===== src/rtl/mem_port_arbiter.sv =====
// Shares one memory port between the CPU datapath and a DMA/debug loader.
// One requester owns the port at a time. Its command is latched and held for
// MEM_LATENCY cycles, then a single-cycle done pulse returns the read data.
// When both requesters contend, the grant alternates between them.
module mem_port_arbiter #(
  parameter int ADDR_W      = 32,
  parameter int DATA_W      = 32,
  parameter int MEM_LATENCY = 2
) (
  input  logic              clk,
  input  logic              reset,
  input  logic              cpu_req,
  input  logic              cpu_we,
  input  logic [ADDR_W-1:0] cpu_addr,
  input  logic [DATA_W-1:0] cpu_wdata,
  output logic              cpu_gnt,
  output logic              cpu_done,
  input  logic              dma_req,
  input  logic              dma_we,
  input  logic [ADDR_W-1:0] dma_addr,
  input  logic [DATA_W-1:0] dma_wdata,
  output logic              dma_gnt,
  output logic              dma_done,
  output logic [DATA_W-1:0] rdata,
  output logic              mem_valid,
  output logic              mem_we,
  output logic [ADDR_W-1:0] mem_addr,
  output logic [DATA_W-1:0] mem_wdata,
  input  logic [DATA_W-1:0] mem_rdata,
  output logic              busy
);
  localparam int              CNT_W    = $clog2(MEM_LATENCY + 1);
  localparam logic [CNT_W-1:0] CNT_LOAD = CNT_W'(MEM_LATENCY - 1);
  localparam logic            OWN_CPU  = 1'b0;
  localparam logic            OWN_DMA  = 1'b1;

  typedef enum logic [1:0] {IDLE, ACCESS, RESP} state_t;

  typedef struct packed {
    logic              we;
    logic [ADDR_W-1:0] addr;
    logic [DATA_W-1:0] wdata;
  } cmd_t;

  state_t            state_q, state_d;
  logic              owner_q, owner_d;
  logic              last_q, last_d;
  logic [CNT_W-1:0]  cnt_q, cnt_d;
  cmd_t              cmd_q, cmd_d;
  logic [DATA_W-1:0] rdata_q, rdata_d;
  cmd_t              cpu_cmd, dma_cmd;

  assign cpu_cmd = '{we: cpu_we, addr: cpu_addr, wdata: cpu_wdata};
  assign dma_cmd = '{we: dma_we, addr: dma_addr, wdata: dma_wdata};

  // State register; reset aborts any transaction in flight, CPU wins first tie.
  always_ff @(posedge clk or negedge reset) begin
    if (!reset) begin
      state_q <= IDLE;
      owner_q <= OWN_CPU;
      last_q  <= OWN_DMA;
      cnt_q   <= '0;
      cmd_q   <= '0;
      rdata_q <= '0;
    end else begin
      state_q <= state_d;
      owner_q <= owner_d;
      last_q  <= last_d;
      cnt_q   <= cnt_d;
      cmd_q   <= cmd_d;
      rdata_q <= rdata_d;
    end
  end

  // Arbitration in IDLE, latency countdown in ACCESS, one-cycle RESP.
  always_comb begin
    state_d = state_q;
    owner_d = owner_q;
    last_d  = last_q;
    cnt_d   = cnt_q;
    cmd_d   = cmd_q;
    rdata_d = rdata_q;
    case (state_q)
      IDLE: begin
        if (cpu_req || dma_req) begin
          // Contention goes to whoever did not finish last.
          if (cpu_req && dma_req) owner_d = ~last_q;
          else                    owner_d = dma_req ? OWN_DMA : OWN_CPU;
          cmd_d   = (owner_d == OWN_DMA) ? dma_cmd : cpu_cmd;
          cnt_d   = CNT_LOAD;
          state_d = ACCESS;
        end
      end
      ACCESS: begin
        if (cnt_q != '0) begin
          cnt_d = cnt_q - 1'b1;
        end else begin
          // Memory read data is valid on the last ACCESS cycle only.
          if (!cmd_q.we) rdata_d = mem_rdata;
          last_d  = owner_q;
          state_d = RESP;
        end
      end
      RESP:    state_d = IDLE;
      default: state_d = IDLE;
    endcase
  end

  logic in_access, active, in_resp;
  assign in_access = (state_q == ACCESS);
  assign in_resp   = (state_q == RESP);
  assign active    = (state_q != IDLE);

  // Memory command comes only from the latched copy and is zero outside ACCESS.
  assign mem_valid = in_access;
  assign mem_we    = in_access & cmd_q.we;
  assign mem_addr  = in_access ? cmd_q.addr  : '0;
  assign mem_wdata = in_access ? cmd_q.wdata : '0;

  assign cpu_gnt  = active  && (owner_q == OWN_CPU);
  assign dma_gnt  = active  && (owner_q == OWN_DMA);
  assign cpu_done = in_resp && (owner_q == OWN_CPU);
  assign dma_done = in_resp && (owner_q == OWN_DMA);
  assign busy     = active;
  assign rdata    = rdata_q;
endmodule


===== config.mk =====
export PLATFORM = asap7
export DESIGN_NAME = mem_port_arbiter
export DESIGN_NICKNAME = d
export VERILOG_FILES = /design/src/rtl/mem_port_arbiter.sv
export SDC_FILE = /design/constraint.sdc
export NUM_CORES = 1
export LEC_CHECK = 0
export BUFFER_PORTS_ARGS = -buffer_cell BUFx4_ASAP7_75t_R
export CAP_MARGIN = 25
export CELL_PAD_IN_SITES_DETAIL_PLACEMENT = 0
export CELL_PAD_IN_SITES_GLOBAL_PLACEMENT = 1
export CORE_ASPECT_RATIO = 1.25
export CORE_UTILIZATION = 41
export CORNER = WC
export CTS_CLUSTER_DIAMETER = 5
export DETAILED_ROUTE_END_ITERATION = 7
export GPL_TIMING_DRIVEN = 0
export HOLD_SLACK_MARGIN = 5.0
export PLACE_DENSITY = 0.95
export SYNTH_ARGS = -nofsm -noshare
export SYNTH_HDL_FRONTEND = slang
export SYNTH_SLANG_ARGS = --single-unit

===== constraint.sdc =====
# times in ps, capacitances in fF
create_clock -name clk -period 1060 [get_ports clk]
set_input_delay 212 -clock clk [delete_from_list [all_inputs] [get_ports clk]]
set_output_delay 212 -clock clk [all_outputs]
set_load 0.5 [all_outputs]

# Yosys cells after proc, flatten, opt, wreduce, memory -nomap -nowiden

Index checks and enable logic that the tools add are counted.

Register bits: 103
Latch bits: 0
Memory bits (writable): 0
ROM bits: 0
Bits of input ports: 166
Output and inout port bits: 103
Memories kept: 0

Add/subtract/negate cells: 1
Multiply operators: 0
Divide/modulo/power cells: 0
Order comparisons: 0
Equality and inequality tests: 5
Shift-type cells: 0
Mux-type cells: 12
Bitwise operators: 5
Reductions and logical operators: 15

Operator list:

| operator              | number |
|---|---|
| $mux W65              | 1 |
| $mux W32              | 2 |
| $pmux W2 S2           | 2 |
| $mux W2               | 3 |
| $reduce_and A2 Y1     | 3 |
| $reduce_and A3 Y1     | 2 |
| $reduce_bool A2 Y1    | 3 |
| $logic_and A1 B1 Y1   | 5 |
| $mux W1               | 4 |
| $ne A2 B2 Y1 const B  | 2 |
| $not A1 Y1            | 4 |
| $eq A2 B1 Y1 const B  | 1 |
| $eq A2 B2 Y1 const B  | 1 |
| $logic_not A2 Y1      | 1 |
| $ne A2 B1 Y1 const B  | 1 |
| $sub A2 B1 Y2 const B | 1 |
| $and A1 B1 Y1         | 1 |
| $logic_or A1 B1 Y1    | 1 |

# Depth between registers and ports, before layout

Gate-level depths: netlist (run 1).

Depth after elaboration: 5
Gate-level depth with buffers: 7

# Least setup slack after synthesis (run 1)

OpenSTA, ideal clock, no wires.

Path kind: register to output
From: reg state_q[0]
To: out mem_addr[0]
Data arrival time: 327.4 ps
Data required time: 848.0 ps
Slack: 520.6 ps
Stages on the path, launching flop included: 6
Path through: DFFASRHQNx1 INVx1 NAND2x1 BUFx2 BUFx3 NOR2x1

Longest elaborated chain between the ends: 2

RTL lines:

| what                   | line | RTL |
|---|---|---|
| start, declared        | 45   | `state_t state_q, state_d;` |
| start signal, assigned | 66   | `state_q <= state_d;` |
| $eq A2 B1 Y1           | 110  | `assign in_access = (state_q == ACCESS);` |
| $mux W32               | 117  | `assign mem_addr = in_access ? cmd_q.addr : '0;` |
| end, declared          | 27   | `output logic [ADDR_W-1:0] mem_addr,` |

Every way passes these cells.

# Worst setup path after layout (run 1)

From: reg state_q[0]
To: out mem_addr[2]

Same word-level chain as after synthesis.

==> results of run 1 <==
==> power by group <==
part / internal, mW / switching (mW)
Sequential: 0.164 / 0.0379
Combinational: 0.182 / 0.152
Clock: 0.0161 / 0.0340
Total: 0.362 / 0.224
==> flip-flops by register name, summed over array words and instances (netlist names) <==
register	flops
state_q	2
owner_q	1
cmd_q	65
cnt_q	2
last_q	1
rdata	32
==> routing by layer <==
layer,routed length [µm],up-vias
M1,-,2431
M2,677,3410
M3,983,461
M4,271,197
M5,222,0
M6,0,0
M7,0,-
==> cell usage in the layout, fill, tap and decap left out, types with 7 or more instances in the layout <==
cell type    count
BUFx6f           7
TIEHIx1        103
AOI22x1         64
NOR2x1          65
AOI21x1         65
BUFx2           20
INVx1           42
BUFx4          276
NAND2x1         98
OA21x2          34
BUFx3           12
DFFASRHQNx1    103
==> cell usage after synthesis <==
cell type,count,area share (%)
AND2x2,3,0.32
OA22x2,1,0.18
AO32x1,1,0.14
BUFx6f,7,1.3
NOR2x1,65,7.0
INVx1,42,2.3
AO21x1,4,0.43
OR4x1,1,0.13
NAND2x1,98,11
BUFx4f,6,0.86
NAND2x2,1,0.18
AOI22x1,64,11
OA211x2,3,0.43
AND3x1,3,0.32
OA21x2,34,4.3
TIEHIx1,1,0.054
AOI21x1,65,9.3
DFFASRHQNx1,103,48
BUFx2,20,1.8
OR3x1,1,0.11
BUFx3,12,1.3
==> layout make-up <==
type,count,share of cell area [%]
clock buffers,9,0.769
inverters,42,1.54
flip-flops and latches,103,32.7
plain buffers,45,3.54
clock inverters,7,0.830
tie cells,103,3.77
multi-input cells,344,30.5
well taps,116,2.83
repair buffers,270,23.5
==> per-stage QoR <==
stage / util (%) / hold slack [ps]
after floorplan: - / 83.4
after global placement: 59.3 / 85.7
after detailed placement: 59.6 / 86.5
after CTS: 60.6 / 85.7
after global routing: 60.6 / 87.0
final: 60.6 / 84.5
==> logic make-up after synthesis <==
group,count (synthesis)
flip-flops,103
buffers and inverters,87
other,1
AO/OA/AOI/OAI,172
AND/OR/NAND/NOR,172
==> path summary, 6_finish.rpt <==
check	endpoint	slack, ps	cells after the start
worst max register to register	cmd_q[17]	646	7
worst min register to register	cmd_q[38]	84	1
max in group asynchronous	cmd_q[29]	778	3
worst max-delay path	mem_addr[2]	312	6
min in group asynchronous	cmd_q[9]	120	1
worst min-delay path	cmd_q[38]	84	1
==> impl_metrics.json, run 1 <==
{
  "yosysSeqAreaShare_pct": 47.8,
  "postSynthCellCount": 535,
  "drive_above_1_share_pct": 40.4,
  "htreeDepth": 3,
  "tritoncts": "done",
  "worstPathRequired_ps": 848,
  "dr.first_iter.drc_count": 126,
  "yosys_warnings": 1,
  "maxSlewViolCount": 0,
  "cp-start-kind": "flip-flop",
  "ys_types": 21,
  "clock-root-buffer": "BUFx4",
  "hold_start": "cmd_q[38]",
  "die_w_um": 14.6,
  "globalRouteOverflowTotal": 0,
  "synth_simple_gate_area_share_pct": 18.5,
  "critPathBufInv": 4,
  "syn_avg_cell_area_um2": 0.153,
  "grt_pass1_vias": 6320,
  "ff_latch_area_um2": 39.0,
  "row_count": 58,
  "ctsHoldBuffers": 0,
  "period_minus_slack_ps": 748,
  "cts_made_buffers": 9,
  "ant_nets": 0,
  "numClockSinks": 103,
  "die_y_um": 17.8,
  "max_freq_ghz": 1.34,
  "grt_max_degree": 44,
  "core_area_um2": 197,
  "layout.cells.non_filler": 1039,
  "cp_cell_sequence": "INVx1 -> NAND2x1 -> BUFx2 -> BUFx3 -> NOR2x1 -> BUFx4",
  "cp-startpoint": "state_q[0]",
  "drv_cap": 0,
  "p_per_area_mw_per_mm2": 4920,
  "dp_hpwl_um": 1730,
  "timing.final.crit_share_pct": 70.6,
  "slowest_stage": "DFFASRHQNx1",
  "cp_slowest_stage_delay_ps": 132,
  "m3_usage_pct": 18.8,
  "area_growth_pct": 46.3,
  "placedCellCount": 1023,
  "nFillCells": 1097,
  "portBuffers": 268,
  "grt_use_m4_pct": 4.97,
  "drt-total-wl_um": 2150,
  "timing.rr.start": "state_q[1]",
  "vias": 6499,
  "synth_compound_area_share_pct": 26.2,
  "nNetsFinal": 1084,
  "synth_fa_ha_area_share_pct": 0,
  "cts_buffer_depth": 2,
  "slew-limit-headroom_pct": 57.7,
  "irDropWorstVdd_mv": 1.32,
  "status": "completed",
  "grt_pass1_wl_um": 3300,
  "synthXorXnorAreaFrac_pct": 0,
  "cts_resized": 0,
  "fin_area_um2": 119,
  "gp_routability_congestion": 0.570,
  "insertedDiodeCount": 0,
  "m2_usage_pct": 20.2,
  "vias_per_cell": 6.26,
  "clock_latency_ps": 98,
  "syn_area_um2": 81.6,
  "worst-endpoint-arrival_ps": 536,
  "final-hold-violation-count": 0,
  "rsz0062_at_grt": "false",
  "finalSetupViolCount": 0,
  "drtPass1Iterations": 3,
  "die_area_um2": 260,
  "ys_seq_elements": 103,
  "hold_class": "reg -> reg",
  "fin_ws_ps": 312,
  "tightestPinTransition_ps": 135,
  "critPathTopFamily": "buffers and inverters",
  "fin_setup_tns_ps": 0,
  "grt_usage_pct": 10.1,
  "cts.clk_slew.worst_paths_ps": 50,
  "pin_count": 269,
  "post-place-ws_ps": 428,
  "finClkSkew_ps": 7.14,
  "drc": 0,
  "leakagePower_nw": 1230,
  "wl_per_cell_um": 2.07,
  "critPathCaptureType": "output port",
  "grt_busiest_layer": "M2",
  "synth_comb_area_leader": "compound AO/OA/AOI/OAI gates",
  "path_class": "reg -> out",
  "cts_setup_buffers": 0,
  "p_total_mw": 0.587,
  "multi_input_area_um2": 36.5,
  "critPathMaxFanout": 10,
  "dpl_cell_area_um2": 117,
  "start_util_pct": 41.4
}
Power figures use the tool's default switching activity.
==> run 2: changes to the inputs <==
ABC_AREA = 1   (was unset)
CORE_UTILIZATION = 36   (was 41)
PLACE_DENSITY = 0.88   (was 0.95)
clock period = 610 ps   (was 1060 ps; I/O delays follow)
==> impl_metrics.json, run 2 <==
{
  "final_common_cell": "BUFx4",
  "postSynthCellCount": 702,
  "numClockSinks": 103,
  "status": "completed",
  "max_freq_ghz": 1.78,
  "nNetsFinal": 1257,
  "leakagePower_nw": 1440,
  "yosysSeqAreaShare_pct": 41.2,
  "critPathMaxFanout": 10,
  "portBuffers": 268,
  "fin_setup_tns_ps": 0,
  "start_util_pct": 36.7,
  "cts_made_buffers": 9,
  "tightestPinTransition_ps": 118,
  "layout_common_cells": "BUFx4, OAI21x1, INVx1, DFFASRHQNx1, TIEHIx1",
  "core_area_um2": 258,
  "ys_seq_elements": 103,
  "syn_avg_cell_area_um2": 0.135,
  "post-place-ws_ps": 91.9,
  "internal_power_mw": 0.635,
  "cp_cell_sequence": "NAND2x2 -> BUFx4f -> BUFx3 -> NOR2x1 -> BUFx4",
  "finClkSkew_ps": 8.61,
  "layout.cells.non_filler": 1228,
  "drv_cap": 0,
  "grt_pass1_wl_um": 3740,
  "fin_ws_ps": 48.2,
  "synth-main-ff-cell": "DFFASRHQNx1",
  "placedCellCount": 1206,
  "irDropWorstVdd_mv": 2.45,
  "rrSetupSlack_ps": 194,
  "fin_worst_hold_slack_ps": 16.4,
  "synthTopCellsByCount": "OAI21x1, DFFASRHQNx1, INVx1, NOR2x1, AND2x2",
  "maxSlewViolCount": 0,
  "switchingPower_mw": 0.437,
  "cp-start-kind": "flip-flop",
  "area_growth_pct": 41.0,
  "timing.rr.start": "state_q[1]",
  "slowest_stage": "DFFASRHQNx1",
  "vias": 7222,
  "cp_slowest_stage_delay_ps": 118,
  "gp_routability_congestion": 0.547,
  "seq_power_share_pct": 29.5,
  "period_minus_slack_ps": 562,
  "worstPathRequired_ps": 488,
  "die_w_um": 16.5,
  "rsz0062_at_grt": "false",
  "synth_largest_area_cell": "DFFASRHQNx1",
  "synth.top_cell.area_share_pct": 41.2,
  "critPathCaptureType": "output port",
  "clock-root-buffer": "BUFx4",
  "regMostFlops": "cmd_q",
  "cts_buffer_depth": 2,
  "ctsHoldBuffers": 0,
  "slew-limit-headroom_pct": 63.2,
  "clock_latency_ps": 102,
  "largest_reg_flops": 65,
  "reg2regPathDepth": 7,
  "worst-endpoint-arrival_ps": 440,
  "ant_nets": 0,
  "drive_above_1_share_pct": 43.6,
  "fin_area_um2": 134,
  "ys_types": 21,
  "grt_usage_pct": 8.99,
  "p_per_area_mw_per_mm2": 8040,
  "final-hold-violation-count": 0,
  "yosys_warnings": 1,
  "cts.clk_slew.worst_paths_ps": 50,
  "pin_count": 269,
  "async_flop_share_pct": 100,
  "syn_area_um2": 94.7,
  "drt-total-wl_um": 2410,
  "drc": 0,
  "combPwrFrac_pct": 62.4,
  "grt_pass1_vias": 7264,
  "grt_max_degree": 45,
  "path_class": "reg -> out",
  "timing.final.crit_share_pct": 92.1,
  "globalRouteOverflowTotal": 0,
  "finalSetupViolCount": 0,
  "tritoncts": "done",
  "wl_per_cell_um": 1.96,
  "p_clk_share_pct": 8.0,
  "drtPass1Iterations": 3,
  "die_area_um2": 332,
  "final_util_pct": 51.8,
  "dpl_cell_area_um2": 131,
  "row_count": 66,
  "htreeDepth": 3,
  "synth_area_leaders": "DFFASRHQNx1, OAI21x1, NOR2x1",
  "dp_hpwl_um": 1950,
  "insertedDiodeCount": 0,
  "vias_per_cell": 5.88,
  "dr.first_iter.drc_count": 100,
  "p_total_mw": 1.07,
  "hold_class": "in -> async",
  "reg2reg_to": "cmd_q[19]",
  "swShare_pct": 40.7,
  "die_y_um": 20.1,
  "yosysMostFrequentCell": "OAI21x1"
}
run 2: worst max path at each step:
| stage | from | end | slack (ps) | cells after the start |
|---|---|---|---|---|
| detailed placement | state_q[0] | mem_wdata[20] | 92 | 6 |
| global route | state_q[1] | mem_wdata[20] | 18 | 5 |
| floorplan | state_q[0] | mem_addr[14] | 177 | 5 |
| global placement | state_q[0] | mem_wdata[20] | 93 | 6 |
| CTS | state_q[1] | mem_wdata[20] | 6 | 5 |
| finish | state_q[1] | mem_wdata[20] | 48 | 5 |
run 2: power by group through the flow:
stage / sequential (mW) / clock, mW / combinational [mW]
final: 0.317 / 0.0860 / 0.670
after global routing: 0.322 / 0.0929 / 0.711
after CTS: 0.318 / 0.0882 / 0.676
after detailed placement: 0.325 / 0 / 0.670
after global placement: 0.324 / 0 / 0.666
after floorplan: 0.320 / 0 / 0.452
run 2: metal layers:
metal | wire, µm | vias up | track usage (%)
M1 | - | 2834 | -
M3 | 1080 | 446 | 16.9
M7 | 0 | - | 0
M5 | 178 | 0 | 4.09
M4 | 341 | 156 | 5.18
M2 | 802 | 3786 | 18.4
M6 | 0 | 0 | 0
run 2: final cells by class:
class                      count  area [µm²]
buffer                        48        4.51
clock buffer                   9       0.919
clock inverter                 7       0.904
fill                        1390         124
inverter                     105        4.62
multi-input combinational    445        46.5
sequential                   103        39.0
tap                          132        3.85
tie                          103        4.51
timing repair buffer         276        28.7
run 2: kinds of logic after synthesis:
logic type	after synthesis	synth area share, %
AND/OR/NAND/NOR	276	28.3
AO/OA/AOI/OAI	169	20.8
buffers and inverters	153	9.61
flip-flops	103	41.2
other	1	0.0462
run 2: critical path, delay by kind of cell (launching register included):
| kind | cells | cell delay, ps |
|---|---|---|
| DFF | 1 | 118 |
| and+or+nand+nor | 2 | 66 |
| buffers and inverters | 3 | 151 |
run 2: repair_timing:
action / 4_1_cts / 5_1_grt
resized for setup: 0 / 1
cloned: 0 / 0
setup buffers: 2 / 4
endpoints found under the setup margin: 40 / 34
hold endpoints to repair: 0 / 0
pin swaps: 0 / 1
